[config.mk]
export PLATFORM = ihp-sg13g2
export DESIGN_NAME = imem_program_feeder
export DESIGN_NICKNAME = d
export VERILOG_FILES = /design/src/rtl/imem_program_feeder.sv
export SDC_FILE = /design/constraint.sdc
export NUM_CORES = 1
export LEC_CHECK = 0
export ABC_AREA = 1
export BUFFER_PORTS_ARGS = -buffer_cell sg13g2_buf_4
export CAP_MARGIN = 25
export CORE_UTILIZATION = 35
export CTS_CLUSTER_DIAMETER = 50
export DETAILED_ROUTE_END_ITERATION = 6
export HOLD_SLACK_MARGIN = 0.1
export SETUP_SLACK_MARGIN = 0.5
export SKIP_LAST_GASP = 1
export SYNTH_ARGS = -nofsm -noshare
export SYNTH_HDL_FRONTEND = slang
export SYNTH_SLANG_ARGS = --single-unit
[constraint.sdc]
create_clock -name i_clk -period 2.2 [get_ports i_clk]
set_clock_uncertainty 0.2 [all_clocks]
set_input_delay 0.11 -clock i_clk [delete_from_list [all_inputs] [get_ports i_clk]]
set_output_delay 0.11 -clock i_clk [all_outputs]
set_load 0.05 [all_outputs]
[src/rtl/imem_program_feeder.sv]
// imem_program_feeder: writable program store streamed word-by-word over a
// valid/ready handshake, with NOP fill when idle, optional looping, and a
// saturating count of accepted words.
module imem_program_feeder #(
  parameter int                   DEPTH     = 16,
  parameter int                   WORD_SIZE = 32,
  parameter logic [WORD_SIZE-1:0] NOP       = 32'h00000013
) (
  input  logic                       i_clk,
  input  logic                       i_reset_n,
  input  logic                       i_load_en,
  input  logic [$clog2(DEPTH)-1:0]   i_load_addr,
  input  logic [WORD_SIZE-1:0]       i_load_data,
  input  logic                       i_start,
  input  logic                       i_abort,
  input  logic                       i_loop_mode,
  input  logic [$clog2(DEPTH):0]     i_prog_len,
  input  logic                       i_resp_ready,
  output logic                       o_resp_valid,
  output logic [WORD_SIZE-1:0]       o_resp_data,
  output logic [WORD_SIZE-1:0]       o_resp_pc,
  output logic                       o_busy,
  output logic                       o_done,
  output logic [15:0]                o_instr_count
);

  localparam int             AW       = $clog2(DEPTH);
  localparam logic [AW:0]    FULL_LEN = (AW+1)'(DEPTH);

  typedef enum logic [1:0] {
    ST_IDLE   = 2'd0,
    ST_STREAM = 2'd1,
    ST_DONE   = 2'd2
  } state_t;

  // Program store has no reset so contents survive reset_n.
  logic [WORD_SIZE-1:0] r_mem [DEPTH];

  state_t               r_state;
  state_t               w_state_nx;
  logic [AW-1:0]        r_ptr;
  logic [AW-1:0]        w_ptr_nx;
  logic [AW:0]          r_len;
  logic [AW:0]          w_len_nx;
  logic [AW:0]          w_len_sel;
  logic [15:0]          r_count;
  logic [15:0]          w_count_nx;
  logic                 r_done;
  logic                 w_done_nx;
  logic                 w_fire;
  logic                 w_last;
  logic                 w_wr_en;
  logic [WORD_SIZE-1:0] w_rd_word;

  logic                 r_resp_valid;
  logic [WORD_SIZE-1:0] r_resp_data;
  logic [WORD_SIZE-1:0] r_resp_pc;

  assign w_fire  = r_resp_valid & i_resp_ready;
  assign w_last  = ({1'b0, r_ptr} == (r_len - {{AW{1'b0}}, 1'b1}));
  assign w_wr_en = i_load_en & (r_state != ST_STREAM);

  // Clamp the requested length: zero or oversize means the whole store.
  always_comb begin
    w_len_sel = FULL_LEN;
    if ((i_prog_len == {(AW+1){1'b0}}) || (i_prog_len > FULL_LEN)) begin
      w_len_sel = FULL_LEN;
    end else begin
      w_len_sel = i_prog_len;
    end
  end

  // Next-state, pointer, length, count and done computation.
  always_comb begin
    w_state_nx = r_state;
    w_ptr_nx   = r_ptr;
    w_len_nx   = r_len;
    w_count_nx = r_count;
    w_done_nx  = r_done;
    case (r_state)
      ST_IDLE, ST_DONE: begin
        if (i_start) begin
          w_state_nx = ST_STREAM;
          w_ptr_nx   = {AW{1'b0}};
          w_len_nx   = w_len_sel;
          w_count_nx = 16'd0;
          w_done_nx  = 1'b0;
        end else if (i_abort) begin
          w_state_nx = ST_IDLE;
          w_ptr_nx   = {AW{1'b0}};
          w_done_nx  = 1'b0;
        end else begin
          w_state_nx = r_state;
        end
      end
      ST_STREAM: begin
        if (i_abort) begin
          // Abort wins over a same-cycle handshake: nothing is counted.
          w_state_nx = ST_IDLE;
          w_ptr_nx   = {AW{1'b0}};
          w_done_nx  = 1'b0;
        end else if (w_fire) begin
          if (r_count == 16'hFFFF) begin
            w_count_nx = r_count;
          end else begin
            w_count_nx = r_count + 16'd1;
          end
          if (!w_last) begin
            w_ptr_nx = r_ptr + AW'(1'b1);
          end else if (i_loop_mode) begin
            w_ptr_nx = {AW{1'b0}};
          end else begin
            w_state_nx = ST_DONE;
            w_ptr_nx   = {AW{1'b0}};
            w_done_nx  = 1'b1;
          end
        end else begin
          w_ptr_nx = r_ptr;
        end
      end
      default: begin
        w_state_nx = ST_IDLE;
        w_ptr_nx   = {AW{1'b0}};
        w_done_nx  = 1'b0;
      end
    endcase
  end

  // Word presented next: a same-edge write to that slot bypasses the store.
  always_comb begin
    w_rd_word = r_mem[w_ptr_nx];
    if (w_wr_en && (i_load_addr == w_ptr_nx)) begin
      w_rd_word = i_load_data;
    end else begin
      w_rd_word = r_mem[w_ptr_nx];
    end
  end

  // Program store write port; writes are locked out while streaming.
  always_ff @(posedge i_clk) begin
    if (w_wr_en) begin
      r_mem[i_load_addr] <= i_load_data;
    end
  end

  // FSM state register.
  always_ff @(posedge i_clk) begin
    if (!i_reset_n) begin
      r_state <= ST_IDLE;
    end else begin
      r_state <= w_state_nx;
    end
  end

  // Datapath registers: pointer, latched length, count and done flag.
  always_ff @(posedge i_clk) begin
    if (!i_reset_n) begin
      r_ptr   <= {AW{1'b0}};
      r_len   <= FULL_LEN;
      r_count <= 16'd0;
      r_done  <= 1'b0;
    end else begin
      r_ptr   <= w_ptr_nx;
      r_len   <= w_len_nx;
      r_count <= w_count_nx;
      r_done  <= w_done_nx;
    end
  end

  // Registered response: word and byte address in STREAM, NOP and 0 otherwise.
  always_ff @(posedge i_clk) begin
    if (!i_reset_n) begin
      r_resp_valid <= 1'b0;
      r_resp_data  <= NOP;
      r_resp_pc    <= {WORD_SIZE{1'b0}};
    end else if (w_state_nx == ST_STREAM) begin
      r_resp_valid <= 1'b1;
      r_resp_data  <= w_rd_word;
      r_resp_pc    <= WORD_SIZE'({w_ptr_nx, 2'b00});
    end else begin
      r_resp_valid <= 1'b0;
      r_resp_data  <= NOP;
      r_resp_pc    <= {WORD_SIZE{1'b0}};
    end
  end

  assign o_resp_valid  = r_resp_valid;
  assign o_resp_data   = r_resp_data;
  assign o_resp_pc     = r_resp_pc;
  assign o_busy        = r_resp_valid;
  assign o_done        = r_done;
  assign o_instr_count = r_count;

endmodule

---- Yosys cells after proc, flatten, opt, wreduce, memory -nomap -nowiden ----
Memory sizes are Yosys's and may differ from the RTL's. A register that Yosys moved wholly into a read port is not among the register bits.
Index checks and enable logic that the tools add are counted.
storage, ports and cells
  flip-flop bits (word level) ............. 61
  latch bits .............................. 0
  RAM bits ................................ 512
  memory bits (read-only) ................. 0
  input bits .............................. 48
  output and inout bits ................... 83
  logic and storage cells ................. 68
  memories ................................ 1
memory list
  name   words  bits a word  read ports  clocked after Yosys merged registers in  wr ports  line  source
  r_mem  16     32           1           1                                        1         37    logic [WORD_SIZE-1:0] r_mem [DEPTH];
operators by class
  add/subtract/negate cells ............... 3
  multipliers ............................. 0
  divide/modulo/power cells ............... 0
  order comparisons ....................... 1
  equality and inequality tests ........... 14
  shifts and indexed selects .............. 0
  muxes and demuxes ....................... 29
  bitwise gates (word level) .............. 2
  reductions and logical operators ........ 10
operator list
  kind                                                                number
  16-bit 2-to-1 mux                                                   4
  16-bit case mux with 2 select lines                                 1
  4-bit 2-to-1 mux                                                    5
  16-bit by 1-bit adder with 16-bit output, second input constant     1
  16-bit == test, second input constant                               1
  2-bit 2-to-1 mux                                                    6
  3-bit inequality test, second input constant                        4
  1-bit 2-to-1 mux                                                    9
  2-bit inequality test, second input constant                        4
  4-bit case mux with 2 select lines                                  1
  4-bit by 5-bit == test with 1-bit output                            1
  5-bit > comparator, second input constant                           1
  5-bit logical NOT                                                   1
  5-bit 2-to-1 mux                                                    1
  5-bit AND reduction                                                 1
  5-bit by 1-bit subtractor with 5-bit output, second input constant  1
  4-bit by 1-bit adder with 4-bit output, second input constant       1
  2-bit by 1-bit == test with 1-bit output, second input constant     2
  2-bit case mux with 2 select lines                                  1
  2-bit AND reduction                                                 2
  4-bit AND reduction                                                 1
  1-bit bitwise AND                                                   2
  2-bit == test, second input constant                                1
  2-bit logical NOT                                                   1
  6 further kinds                                                     6

---- Depth between registers and ports, before layout ----
Gate-level depths: netlist (run 1).
  word-level depth ........................ 9
  depth in mapped cells ................... 21
  depth with buffers taken out ............ 18

---- Least setup slack after synthesis (run 1) ----
No wires, ideal clock.
  path type ............................... flip-flop to flip-flop
  from .................................... reg r_count[0] (netlist: o_instr_count[0])
  to ...................................... reg r_count[5] (netlist: o_instr_count[5])
  setup time .............................. 123 ps
  arrival ................................. 1818 ps
  required time ........................... 1877 ps
  setup slack ............................. 59 ps
  stages on the path, launching flop included .. 18
  path buffers ............................ 2
  period minus slack after synthesis ...... 2141 ps
  path through ............................ dfrbpq_1 nand2_2 nor2_2 nand4_1 nor2_2 nand4_1 nor2b_2 nand2_2 nor2b_2 nand2_2 nor2b_2 nand2_2 nand2_2 nand2_2 buf_8 buf_16 o21ai_1 a21oi_1
between the ends
  word-level cells in the longest chain between the ends .. 5
  elaborated cells between the ends (all ways) .. 8
  classes of those cells .................. 1 x add/sub; 2 x eq/ne; 4 x mux; 1 x reduce/logical
RTL lines
  element                                   line  source
  start, declared                           46    logic [15:0] r_count;
  start signal, assigned                    165   r_count <= w_count_nx;
  16-bit by 1-bit adder with 16-bit output  106   w_count_nx = r_count + 16'd1;
  16-bit 2-to-1 mux                         103   if (r_count == 16'hFFFF) begin
  16-bit 2-to-1 mux                         102   end else if (w_fire) begin
  16-bit 2-to-1 mux                         97    if (i_abort) begin
  16-bit case mux with 2 select lines       80    case (r_state)
Parallel ways exist; a longest one is shown, timed or not. The select of a mux whose other input is x is not followed.
A chain may end at the register's enable or synchronous reset.

---- Final worst setup path (run 1) ----
  from .................................... reg r_len[0]
  to ...................................... reg r_resp_data[31] (netlist: o_resp_data[31]), read port of r_mem
between the ends
  word-level cells in the longest chain between the ends .. 9
  elaborated cells between the ends (all ways) .. 13
  classes of those cells .................. 1 x add/sub; 2 x eq/ne; 8 x mux; 2 x reduce/logical
RTL lines
  element                                          line  source
  start, declared                                  43    logic [AW:0] r_len;
  start signal, assigned                           164   r_len <= w_len_nx;
  5-bit by 1-bit subtractor with 5-bit output (*)  60    assign w_last = ({1'b0, r_ptr} == (r_len - {{AW{1'b0}}, 1'b1}));
  4-bit by 5-bit == test with 1-bit output (*)     60
  2-bit 2-to-1 mux                                 108   if (!w_last) begin
  2-bit 2-to-1 mux                                 102
  2-bit 2-to-1 mux                                 97
  2-bit case mux with 2 select lines               80
  2-bit by 1-bit == test with 1-bit output         176   end else if (w_state_nx == ST_STREAM) begin
  2-bit AND reduction (no line)                    --
  1-bit logical NOT (no line)                      --
  end, declared                                    56    logic [WORD_SIZE-1:0] r_resp_data;
Mark *: on every way between the ends. The rest lies on a longest branch, timed or not.

==> impl_metrics.env, run 1 <==
export IMPL_status="complete, but fails checks"
export IMPL_violations="fanout limit"
export IMPL_drv_cap=0
export IMPL_cp_startpoint="r_len[0]"
export IMPL_slew_violations=0
export IMPL_required_ns=2.22
export IMPL_critPathArrivalTime_ns=2.19
export IMPL_tightestPinTransition_ns=0.286
export IMPL_whs_ns=0.0895
export IMPL_hp_start="r_mem[4][31]"
export IMPL_row_count=101
export IMPL_metal3_length_mm=57.2
export IMPL_via_per_inst=5.62
export IMPL_post_route_period_util=0.985
export IMPL_pwr_density_cell_nw_per_um2=428
export IMPL_worstPathMaxFanout=8
export IMPL_reg2reg_from="r_len[0]"
export IMPL_switching_share=0.185
export IMPL_place_area_um2=61300
export IMPL_port_buffers=102
export IMPL_coreArea_um2=147000
export IMPL_ys_seq_area_frac=0.540
export IMPL_cts_buffers=110
export IMPL_final_common_cell="tiehi"
export IMPL_crit_chain="nor2_2 > buf_2 > xnor2_1 > xnor2_1 > nor2_2 > nand2_2 > nand3_1 > buf_8 > buf_2 > buf_1 > nand3_1 > nand3_1 > nand3_1 > nand3_1 > nand2_1 > nor2b_1 > nor2b_1"
export IMPL_grt_pass1_wl_mm=196
export IMPL_place_ws_ns=-0.169
export IMPL_wl_metal2_mm=74.2
export IMPL_cp_slowest_stage_delay_ns=0.21
export IMPL_ios=131
export IMPL_power_switching_mw=6.44
export IMPL_drive_gt1_frac=0.165
export IMPL_p_clk_frac=0.347
export IMPL_p_seq_frac=0.506
export IMPL_cts_buffer_depth=3
export IMPL_layout_common_cells="576 x tiehi, 570 x dfrbpq_1, 563 x nand2_1"
export IMPL_setup_viol=0
export IMPL_antenna_cells=0
export IMPL_fillers=7586
export IMPL_top_layer_used="Metal5"
export IMPL_clock_sinks=576
export IMPL_ys_ff_latch=576
export IMPL_initial_core_util=0.355
export IMPL_drtAntennaViolNets=0
export IMPL_intPower_mw=28.3
export IMPL_crit_top_cell="nand3_1"
export IMPL_die_w_um=422
export IMPL_wl_metal4_mm=7.11
export IMPL_finalSetupTns_ns=0
export IMPL_start_kind="register"
export IMPL_antenna_found_initial=0
export IMPL_end_kind="register"
export IMPL_rsz0062_at_grt="true"
export IMPL_grt_usage=0.0925
export IMPL_cp_num_buf_inv=4
export IMPL_total_power_mw=34.7
export IMPL_synth_cell_types=27
export IMPL_drv_fanout=1
export IMPL_avgSynthCellArea_um2=15.2
export IMPL_hold_class="register to register"
export IMPL_critPathSlowestCell="buf_1"
export IMPL_h_tree_depth=4
export IMPL_vias=28800
export IMPL_clock_fmax_mhz=462
export IMPL_max_slew_margin=0.886
export IMPL_wl_mm=139
export IMPL_hpwlAfterDp_mm=89.0
export IMPL_comb_power_share=0.146
export IMPL_insertion_delay_ns=0.36
export IMPL_cts_tree="done"
export IMPL_design_area_um2=81200
export IMPL_cts_clk_slew_worst_paths_ns=0.02
export IMPL_well_tap_count=0
export IMPL_syn_to_final_growth_pct=55.3
export IMPL_place_gp_congestion=0.452
export IMPL_yosys_warnings=1
export IMPL_firstDrtPassIters=5
export IMPL_route_detailed_drc=0
export IMPL_grt_max_degree=17
export IMPL_syn_area_um2=52300
export IMPL_period_needed_ns=2.17
export IMPL_die_area_um2=178000
export IMPL_dominantRegCellSynth="dfrbpq_1"
export IMPL_wl_per_cell_um=27.0
export IMPL_root_buffer="buf_16"
export IMPL_worst_ir_drop_vdd_v=0.0238
export IMPL_grt_pass1_vias=27800
export IMPL_syn_inst=3437
export IMPL_dr_first_iter_drc_count=1742
export IMPL_crit_family="simple AND/OR/NAND/NOR gates"
export IMPL_dieHeight_um=422
export IMPL_nets=5107
export IMPL_setup_worst_path_class="register to register"
export IMPL_finalHoldViolCount=0
export IMPL_setup_slack_ns=0.0334
export IMPL_leakagePower_nw=4950
export IMPL_grt_ovfl_total=0
## area by class of cell
cell class	instances	area, µm²	share of cell area
flip-flops and latches	576	28200	0.348
repair buffers	1244	20600	0.254
tie cells	604	4380	0.0540
multi-input cells	2332	20900	0.258
clock buffers	132	5640	0.0694
inverters	191	1080	0.0132
clock inverters	45	314	0.00386
## stage by stage
stage / utilization / std cells
after CTS: 0.518 / 5020
after floorplan: - / 4039
after global routing: 0.551 / 5124
final: 0.551 / 5124
after global placement: 0.416 / 4357
after detailed placement: 0.416 / 4361
## synth_stat cells, types with 3 or more instances
cell,instances,area [µm²]
nand4_1,3,32.7
nand2b_1,263,2390
a22oi_1,3,32.5
o21ai_1,527,4780
nor3_1,16,145
nor2b_1,62,562
dfrbpq_1,576,28200
buf_2,63,572
xnor2_1,8,116
nand2_2,6,65.3
nand2_1,634,4600
nand3_1,560,5080
nand3b_1,128,1630
nor2b_2,3,38.1
nor2_1,88,639
a21oi_1,25,227
buf_1,270,1960
inv_1,190,1030
## repair_timing
item                       CTS  global route
setup buffers               91           101
setup endpoints to repair  569           540
pin swaps                   50            76
resized for setup          326           411
cloned                       0             0
hold endpoints to repair   556             3
hold buffers               391             3
## registers in the layout, indices dropped and copies added, names as in the netlist
name / count
r_mem: 512
o_resp_data: 32
o_instr_count: 16
r_len: 5
o_resp_pc: 4
r_ptr: 4
r_state: 2
o_done: 1
## power by group through the flow
stage               clock network (mW)  registers, mW  logic [mW]
CTS                               12.1           17.5        4.73
global route                      12.5           17.7        5.51
global placement                     0           17.7        2.88
finish                            12.1           17.6        5.08
floorplan                            0           17.5        2.31
detailed placement                   0           17.7        2.97
## path summary, 6_finish.rpt
kind         cells after the start              end  slack [ns]
max                             17  o_resp_data[31]        0.03
min                              2     r_mem[4][31]        0.09
max reg2reg                     17  o_resp_data[31]        0.03
min reg2reg                      2     r_mem[4][31]        0.09
## cell families (layout without fill, tap and decap cells)
logic type,after synthesis,after routing,share of synthesized area
simple gates,1766,1766,0.291
flops,576,576,0.540
other cells,2,604,0.000278
buf+inv,527,1612,0.0701
xor+xnor,10,10,0.00278
compound gates,556,556,0.0966
## worst reg2reg max path: stages (launching register included)
cell and delay [ns]:
dfrbpq_1 0.18, nor2_2 0.10, buf_2 0.10, xnor2_1 0.07, xnor2_1 0.12, nor2_2 0.06, nand2_2 0.08, nand3_1 0.07
buf_8 0.09, buf_2 0.13, buf_1 0.21, nand3_1 0.15, nand3_1 0.08, nand3_1 0.12, nand3_1 0.09, nand2_1 0.07
nor2b_1 0.06, nor2b_1 0.05
## per-layer routing
layer / global-route usage / up-vias
Metal5: 0 / -
Metal3: 0.148 / 949
Metal4: 0.00232 / 4
Metal2: 0.227 / 13300
Metal1: - / 14500
Power figures use the tool's default switching activity.
==> run 2, diff against run 1 <==
--- a/config.mk
+++ b/config.mk
@@ -5,10 +5,9 @@
 export SDC_FILE = /design/constraint.sdc
 export NUM_CORES = 1
 export LEC_CHECK = 0
-export ABC_AREA = 1
 export BUFFER_PORTS_ARGS = -buffer_cell sg13g2_buf_4
 export CAP_MARGIN = 25
-export CORE_UTILIZATION = 35
+export CORE_UTILIZATION = 28
 export CTS_CLUSTER_DIAMETER = 50
 export DETAILED_ROUTE_END_ITERATION = 6
 export HOLD_SLACK_MARGIN = 0.1
==> run 2 against run 1 <==
The flow still finishes with violations (fanout limit). Synthesized cell count down 45%. Global-route usage down 3.2 points. Routed wire length down 29%. Cell count down 42%. Flip-flop and latch count did not move. Sequential power increased by 2%. Clock-buffer cell count is 1 higher. Area after synthesis fell by 6.4%. Combinational power fell by 44%. Via count decreased by 42%. First-iteration DRC count shrank 64%. Total power is 5.2% lower. Highest routed layer unchanged.
==> impl_metrics.env, run 2 <==
export IMPL_vias=16700
export IMPL_cts_tree="done"
export IMPL_synth_top_area_share=0.576
export IMPL_cts_buffers=110
export IMPL_insertion_delay_ns=0.35
export IMPL_cp_num_buf_inv=5
export IMPL_start_kind="register"
export IMPL_syn_inst=1880
export IMPL_reg2reg_from="r_len[1]"
export IMPL_metal3_length_mm=46.5
export IMPL_well_tap_count=0
export IMPL_post_route_period_util=0.952
export IMPL_rrSetupSlack_ns=0.11
export IMPL_yosys_warnings=1
export IMPL_cts_buffer_depth=3
export IMPL_syn_area_um2=48900
export IMPL_hpwlAfterDp_mm=70.9
export IMPL_place_gp_congestion=0.456
export IMPL_end_kind="register"
export IMPL_violations="fanout limit"
export IMPL_nets=2963
export IMPL_crit_chain="xor2_1 > mux2_1 > nor3_2 > nand2_1 > nand3_1 > buf_4 > buf_1 > a21oi_2 > buf_2 > buf_8 > buf_16 > and2_1 > a221oi_1 > a21oi_1"
export IMPL_drv_cap=0
export IMPL_crit_family="simple AND/OR/NAND/NOR gates"
export IMPL_dp_cells=2616
export IMPL_drtAntennaViolNets=0
export IMPL_setup_viol=0
export IMPL_root_buffer="buf_16"
export IMPL_period_needed_ns=2.09
export IMPL_grt_pass1_wl_mm=142
export IMPL_drive_gt1_frac=0.179
export IMPL_finalHoldViolCount=0
export IMPL_layout_common_cells="576 x tiehi, 565 x dfrbpq_1, 518 x mux2_1"
export IMPL_final_cells=2984
export IMPL_ys_ff_latch=576
export IMPL_synth_area_leaders="dfrbpq_1 58%, mux2_1 19%, mux4_1 9.7%, buf_1 1.9%, buf_2 1.4%"
export IMPL_ios=131
export IMPL_hold_class="register to register"
export IMPL_wl_mm=97.7
export IMPL_port_buffers=102
export IMPL_setup_slack_ns=0.106
export IMPL_hold_path_depth=1
export IMPL_whs_ns=0.114
export IMPL_worstPathMaxFanout=8
export IMPL_initial_core_util=0.282
export IMPL_r2r_cells=14
export IMPL_wl_metal2_mm=50.4
export IMPL_tightestPinTransition_ns=0.300
export IMPL_dieHeight_um=453
export IMPL_top_register="r_mem"
export IMPL_worst_ir_drop_vdd_v=0.0155
export IMPL_synthTopCellsByCount="576 x dfrbpq_1, 518 x mux2_1, 129 x buf_1, 124 x mux4_1, 77 x buf_2"
export IMPL_grt_max_degree=17
export IMPL_dr_first_iter_drc_count=621
export IMPL_synth_cell_types=38
export IMPL_rsz0062_at_grt="true"
export IMPL_leakagePower_nw=7330
export IMPL_yosysTopAreaCell="dfrbpq_1"
export IMPL_antenna_cells=0
export IMPL_critPathArrivalTime_ns=2.11
export IMPL_cts_clk_slew_worst_paths_ns=0.02
export IMPL_cp_depth=14
export IMPL_grt_pass1_vias=18300
export IMPL_die_w_um=453
export IMPL_via_per_inst=5.60
export IMPL_place_ws_ns=-0.0668
export IMPL_row_count=110
export IMPL_wl_metal4_um=836
export IMPL_die_area_um2=205000
export IMPL_pwr_density_cell_nw_per_um2=501
export IMPL_largest_reg_flops=512
export IMPL_required_ns=2.21
export IMPL_grt_ovfl_total=0
export IMPL_clock_sinks=576
export IMPL_h_tree_depth=4
export IMPL_status="complete, but fails checks"
export IMPL_coreArea_um2=174000
export IMPL_wl_per_cell_um=32.7
export IMPL_max_slew_margin=0.880
export IMPL_syn_to_final_growth_pct=34.3
export IMPL_hp_start="r_mem[14][26]"
export IMPL_final_common_cell="tiehi"
export IMPL_grt_usage=0.0604
export IMPL_setup_worst_path_class="register to register"
export IMPL_cp_startpoint="r_len[1]"
export IMPL_ys_seq_area_frac=0.576
export IMPL_antenna_found_initial=0
export IMPL_clock_fmax_mhz=478
export IMPL_avgSynthCellArea_um2=26.0
export IMPL_drv_fanout=1
export IMPL_critPathSlowestCell="dfrbpq_2"
export IMPL_slew_violations=0
export IMPL_route_detailed_drc=0
export IMPL_cp_slowest_stage_delay_ns=0.20
export IMPL_yosysMostFrequentCell="dfrbpq_1"
export IMPL_firstDrtPassIters=4
export IMPL_dominantRegCellSynth="dfrbpq_1"
[run 2: worst paths after layout]
path                     endpoint
setup reg to reg  o_resp_data[10]
hold / removal      r_mem[14][26]
hold reg to reg     r_mem[14][26]
setup / recovery  o_resp_data[10]
[run 2: cells by family after synthesis]
| group | Yosys count | synth area share |
|---|---|---|
| other | 2 | 0.000297 |
| buffers and inverters | 275 | 0.0583 |
| DFF | 576 | 0.576 |
| AOI/OAI and AO/OA | 177 | 0.0372 |
| and+or+nand+nor | 203 | 0.0377 |
| xor gates and xnor gates | 5 | 0.00148 |
| muxes | 642 | 0.289 |
[run 2: layout make-up]
class	count	area, µm²
fill	10200	108000
tie	604	4380
sequential	576	28200
inverter	16	88.9
clock inverter	48	336
timing repair buffer	580	9000
multi-input combinational	1027	18000
clock buffer	133	5710
[run 2: power breakdown]
group / switching [mW] / internal [mW] / total (mW)
clock: 3.76 / 8.37 / 12.1
sequential: 0.792 / 17.2 / 18.0
combinational: 0.990 / 1.85 / 2.84
[run 2: metrics by stage]
step	power, mW	utilization	cell area (µm²)	TNS [ns]
4_1_cts	33.0	0.371	64400	0
2_1_floorplan	19.9	-	53600	0
3_3_place_gp	20.6	0.317	55000	-0.138
3_5_place_dp	20.7	0.317	55000	-0.902
5_1_grt	33.9	0.379	65800	-0.0192
6_report	33.0	0.379	65800	0
[run 2: timing repair]
action | in CTS | in global routing
setup buffers | 51 | 58
resized for setup | 233 | 84
hold buffers | 73 | 5
pin swaps | 38 | 41
endpoints found under the hold margin | 558 | 12
endpoints found under the setup margin | 539 | 514
[run 2: routing by layer]
layer   track usage  part of all wire  up-vias
Metal5            0          0.000051        -
Metal4            0            0.0086        2
Metal3        0.107              0.48      147
Metal2        0.137              0.52     7639
Metal1            -                 -     8913
==> run 3, diff against run 2 <==
--- a/config.mk
+++ b/config.mk
@@ -5,11 +5,12 @@
 export SDC_FILE = /design/constraint.sdc
 export NUM_CORES = 1
 export LEC_CHECK = 0
-export BUFFER_PORTS_ARGS = -buffer_cell sg13g2_buf_4
 export CAP_MARGIN = 25
 export CORE_UTILIZATION = 28
+export CTS_BUF_LIST = sg13g2_buf_16
 export CTS_CLUSTER_DIAMETER = 50
 export DETAILED_ROUTE_END_ITERATION = 6
+export DONT_BUFFER_PORTS = 1
 export HOLD_SLACK_MARGIN = 0.1
 export SETUP_SLACK_MARGIN = 0.5
 export SKIP_LAST_GASP = 1
==> run 3 against run 2 <==
First-iteration DRC count decreased by 1.8%. Combinational power shrank 4%. The run still ends with fanout limit unresolved. Fmax shrank 2.3%. Worst hold slack about the same. Die area did not move. Highest routed layer is now Metal4. Sequential share of layout area barely moved. Total power is 1.5% lower.
==> impl_metrics.env, run 3 (same netlist as run 2, synthesis figures left out) <==
export IMPL_status="complete, but fails checks"
export IMPL_violations="fanout limit"
export IMPL_row_count=110
export IMPL_hp_start="r_mem[1][26]"
export IMPL_pwr_density_cell_nw_per_um2=494
export IMPL_slew_violations=0
export IMPL_place_ws_ns=-0.0143
export IMPL_multi_input_area_um2=18000
export IMPL_h_tree_depth=4
export IMPL_finalSetupTns_ns=0
export IMPL_worstPathMaxFanout=5
export IMPL_grt_ovfl_total=0
export IMPL_antenna_found_initial=1
export IMPL_crit_top_cell="buf_2"
export IMPL_setup_worst_path_class="register to register"
export IMPL_setup_viol=0
export IMPL_critPathSlowestCell="a221oi_1"
export IMPL_fin_util=0.378
export IMPL_cts_buffers=111
export IMPL_final_common_cell="tiehi"
export IMPL_fillers=10100
export IMPL_cts_clk_slew_worst_paths_ns=0.02
export IMPL_grt_usage=0.0603
export IMPL_largest_reg_flops=512
export IMPL_clock_sinks=576
export IMPL_vias=16800
export IMPL_drtAntennaViolNets=0
export IMPL_start_kind="register"
export IMPL_hold_class="register to register"
export IMPL_well_tap_count=0
export IMPL_die_w_um=453
export IMPL_top_register="r_mem"
export IMPL_reg2reg_from="r_ptr[1]"
export IMPL_route_detailed_drc=0
export IMPL_hold_path_depth=1
export IMPL_cp_num_buf_inv=3
export IMPL_grt_max_degree=18
export IMPL_r2r_cells=11
export IMPL_crit_family="compound AO/OA/AOI/OAI gates"
export IMPL_setup_slack_ns=0.0580
export IMPL_critPathArrivalTime_ns=2.15
export IMPL_cts_buffer_depth=3
export IMPL_firstDrtPassIters=4
export IMPL_post_route_period_util=0.974
export IMPL_wl_mm=102
export IMPL_leakagePower_nw=7360
export IMPL_syn_to_final_growth_pct=34.2
export IMPL_drv_cap=0
export IMPL_dr_first_iter_drc_count=610
export IMPL_wl_per_cell_um=35.0
export IMPL_grt_pass1_wl_mm=141
export IMPL_drv_fanout=2
export IMPL_max_slew_margin=0.827
export IMPL_initial_core_util=0.282
export IMPL_place_area_um2=53200
export IMPL_clock_fmax_mhz=467
export IMPL_required_ns=2.21
export IMPL_cp_depth=11
export IMPL_coreArea_um2=174000
export IMPL_end_kind="register"
export IMPL_cts_tree="done"
export IMPL_layout_common_cells="576 x tiehi, 569 x dfrbpq_1, 518 x mux2_1"
export IMPL_rsz0062_at_grt="true"
export IMPL_crit_chain="xor2_1 > mux2_1 > nor3_2 > buf_2 > buf_2 > a22oi_1 > a21o_2 > and3_2 > buf_2 > a221oi_1 > a21oi_2"
export IMPL_reg2reg_to="o_resp_data[29]"
export IMPL_design_area_um2=65700
export IMPL_insertion_delay_ns=0.34
export IMPL_rrSetupSlack_ns=0.06
export IMPL_worst_ir_drop_vdd_v=0.0176
export IMPL_drive_gt1_frac=0.159
export IMPL_ios=131
export IMPL_finalHoldViolCount=0
export IMPL_period_needed_ns=2.14
export IMPL_min_to="r_mem[1][26]"
export IMPL_port_buffers=0
export IMPL_hpwlAfterDp_mm=69.5
export IMPL_dieHeight_um=453
export IMPL_die_area_um2=205000
export IMPL_total_power_mw=32.4
export IMPL_place_gp_congestion=0.453
export IMPL_cp_slowest_stage_delay_ns=0.25
export IMPL_via_per_inst=5.74
export IMPL_root_buffer="buf_16"
export IMPL_grt_pass1_vias=17900
export IMPL_nets=2910
export IMPL_seq_area_um2=28200
export IMPL_tightestPinTransition_ns=0.434
[run 3: cell count changes in the layout (fill, tap and decap cells not counted), moves of 2 or more]
cell / before / now
dfrbpq_1: 565 / 569
inv_4: 8 / 17
buf_2: 52 / 50
buf_4: 139 / 24
buf_1: 185 / 213
inv_2: 18 / 21
dlygate4sd3_1: 77 / 64
buf_16: 160 / 192
nor2b_1: 9 / 7
nor2b_2: 1 / 3
dfrbpq_2: 11 / 7
inv_1: 38 / 35
[run 3: layout make-up]
type	count	area share
Sequential cell	576	0.430
Inverter	16	0.00152
Clock buffer	118	0.0815
Timing Repair Buffer	526	0.139
Multi-Input combinational cell	1027	0.275
Tie cell	604	0.0667
Antenna cell	1	0.0000829
Clock inverter	58	0.00680
[run 3: power by group]
part           internal, mW  switching, mW
clock network          7.92           3.70
registers              17.2          0.903
logic                  1.79          0.938
[run 3: stage by stage]
step | std cells | hold WS, ns
finish | 2926 | 0.113
global placement | 2461 | 0.00225
CTS | 2754 | -0.360
global route | 2926 | 0.103
floorplan | 2482 | 0.0657
detailed placement | 2461 | -0.00233
[run 3: worst max path at each step]
stage	end	start	slack (ns)
floorplan	o_instr_count[8]	o_instr_count[0]	0.19
global placement	o_resp_data[25]	r_len[1]	-0.05
detailed placement	o_resp_data[25]	r_len[1]	-0.01
CTS	o_resp_data[25]	r_len[1]	0.09
global route	o_resp_data[22]	r_ptr[1]	-0.09
finish	o_resp_data[29]	r_ptr[1]	0.06
[run 3: repair_timing]
item | 4_1_cts | 5_1_grt
pin swaps | 59 | 65
gates resized for setup | 204 | 222
setup buffers | 60 | 89
hold buffers | 57 | 7
hold endpoints to repair | 576 | 27
endpoints found under the setup margin | 519 | 483
[run 3: metal layers]
| metal | track usage | wire length, µm |
|---|---|---|
| Metal5 | 0 | 0 |
| Metal4 | 0.000667 | 929 |
| Metal3 | 0.107 | 48700 |
| Metal2 | 0.136 | 52800 |
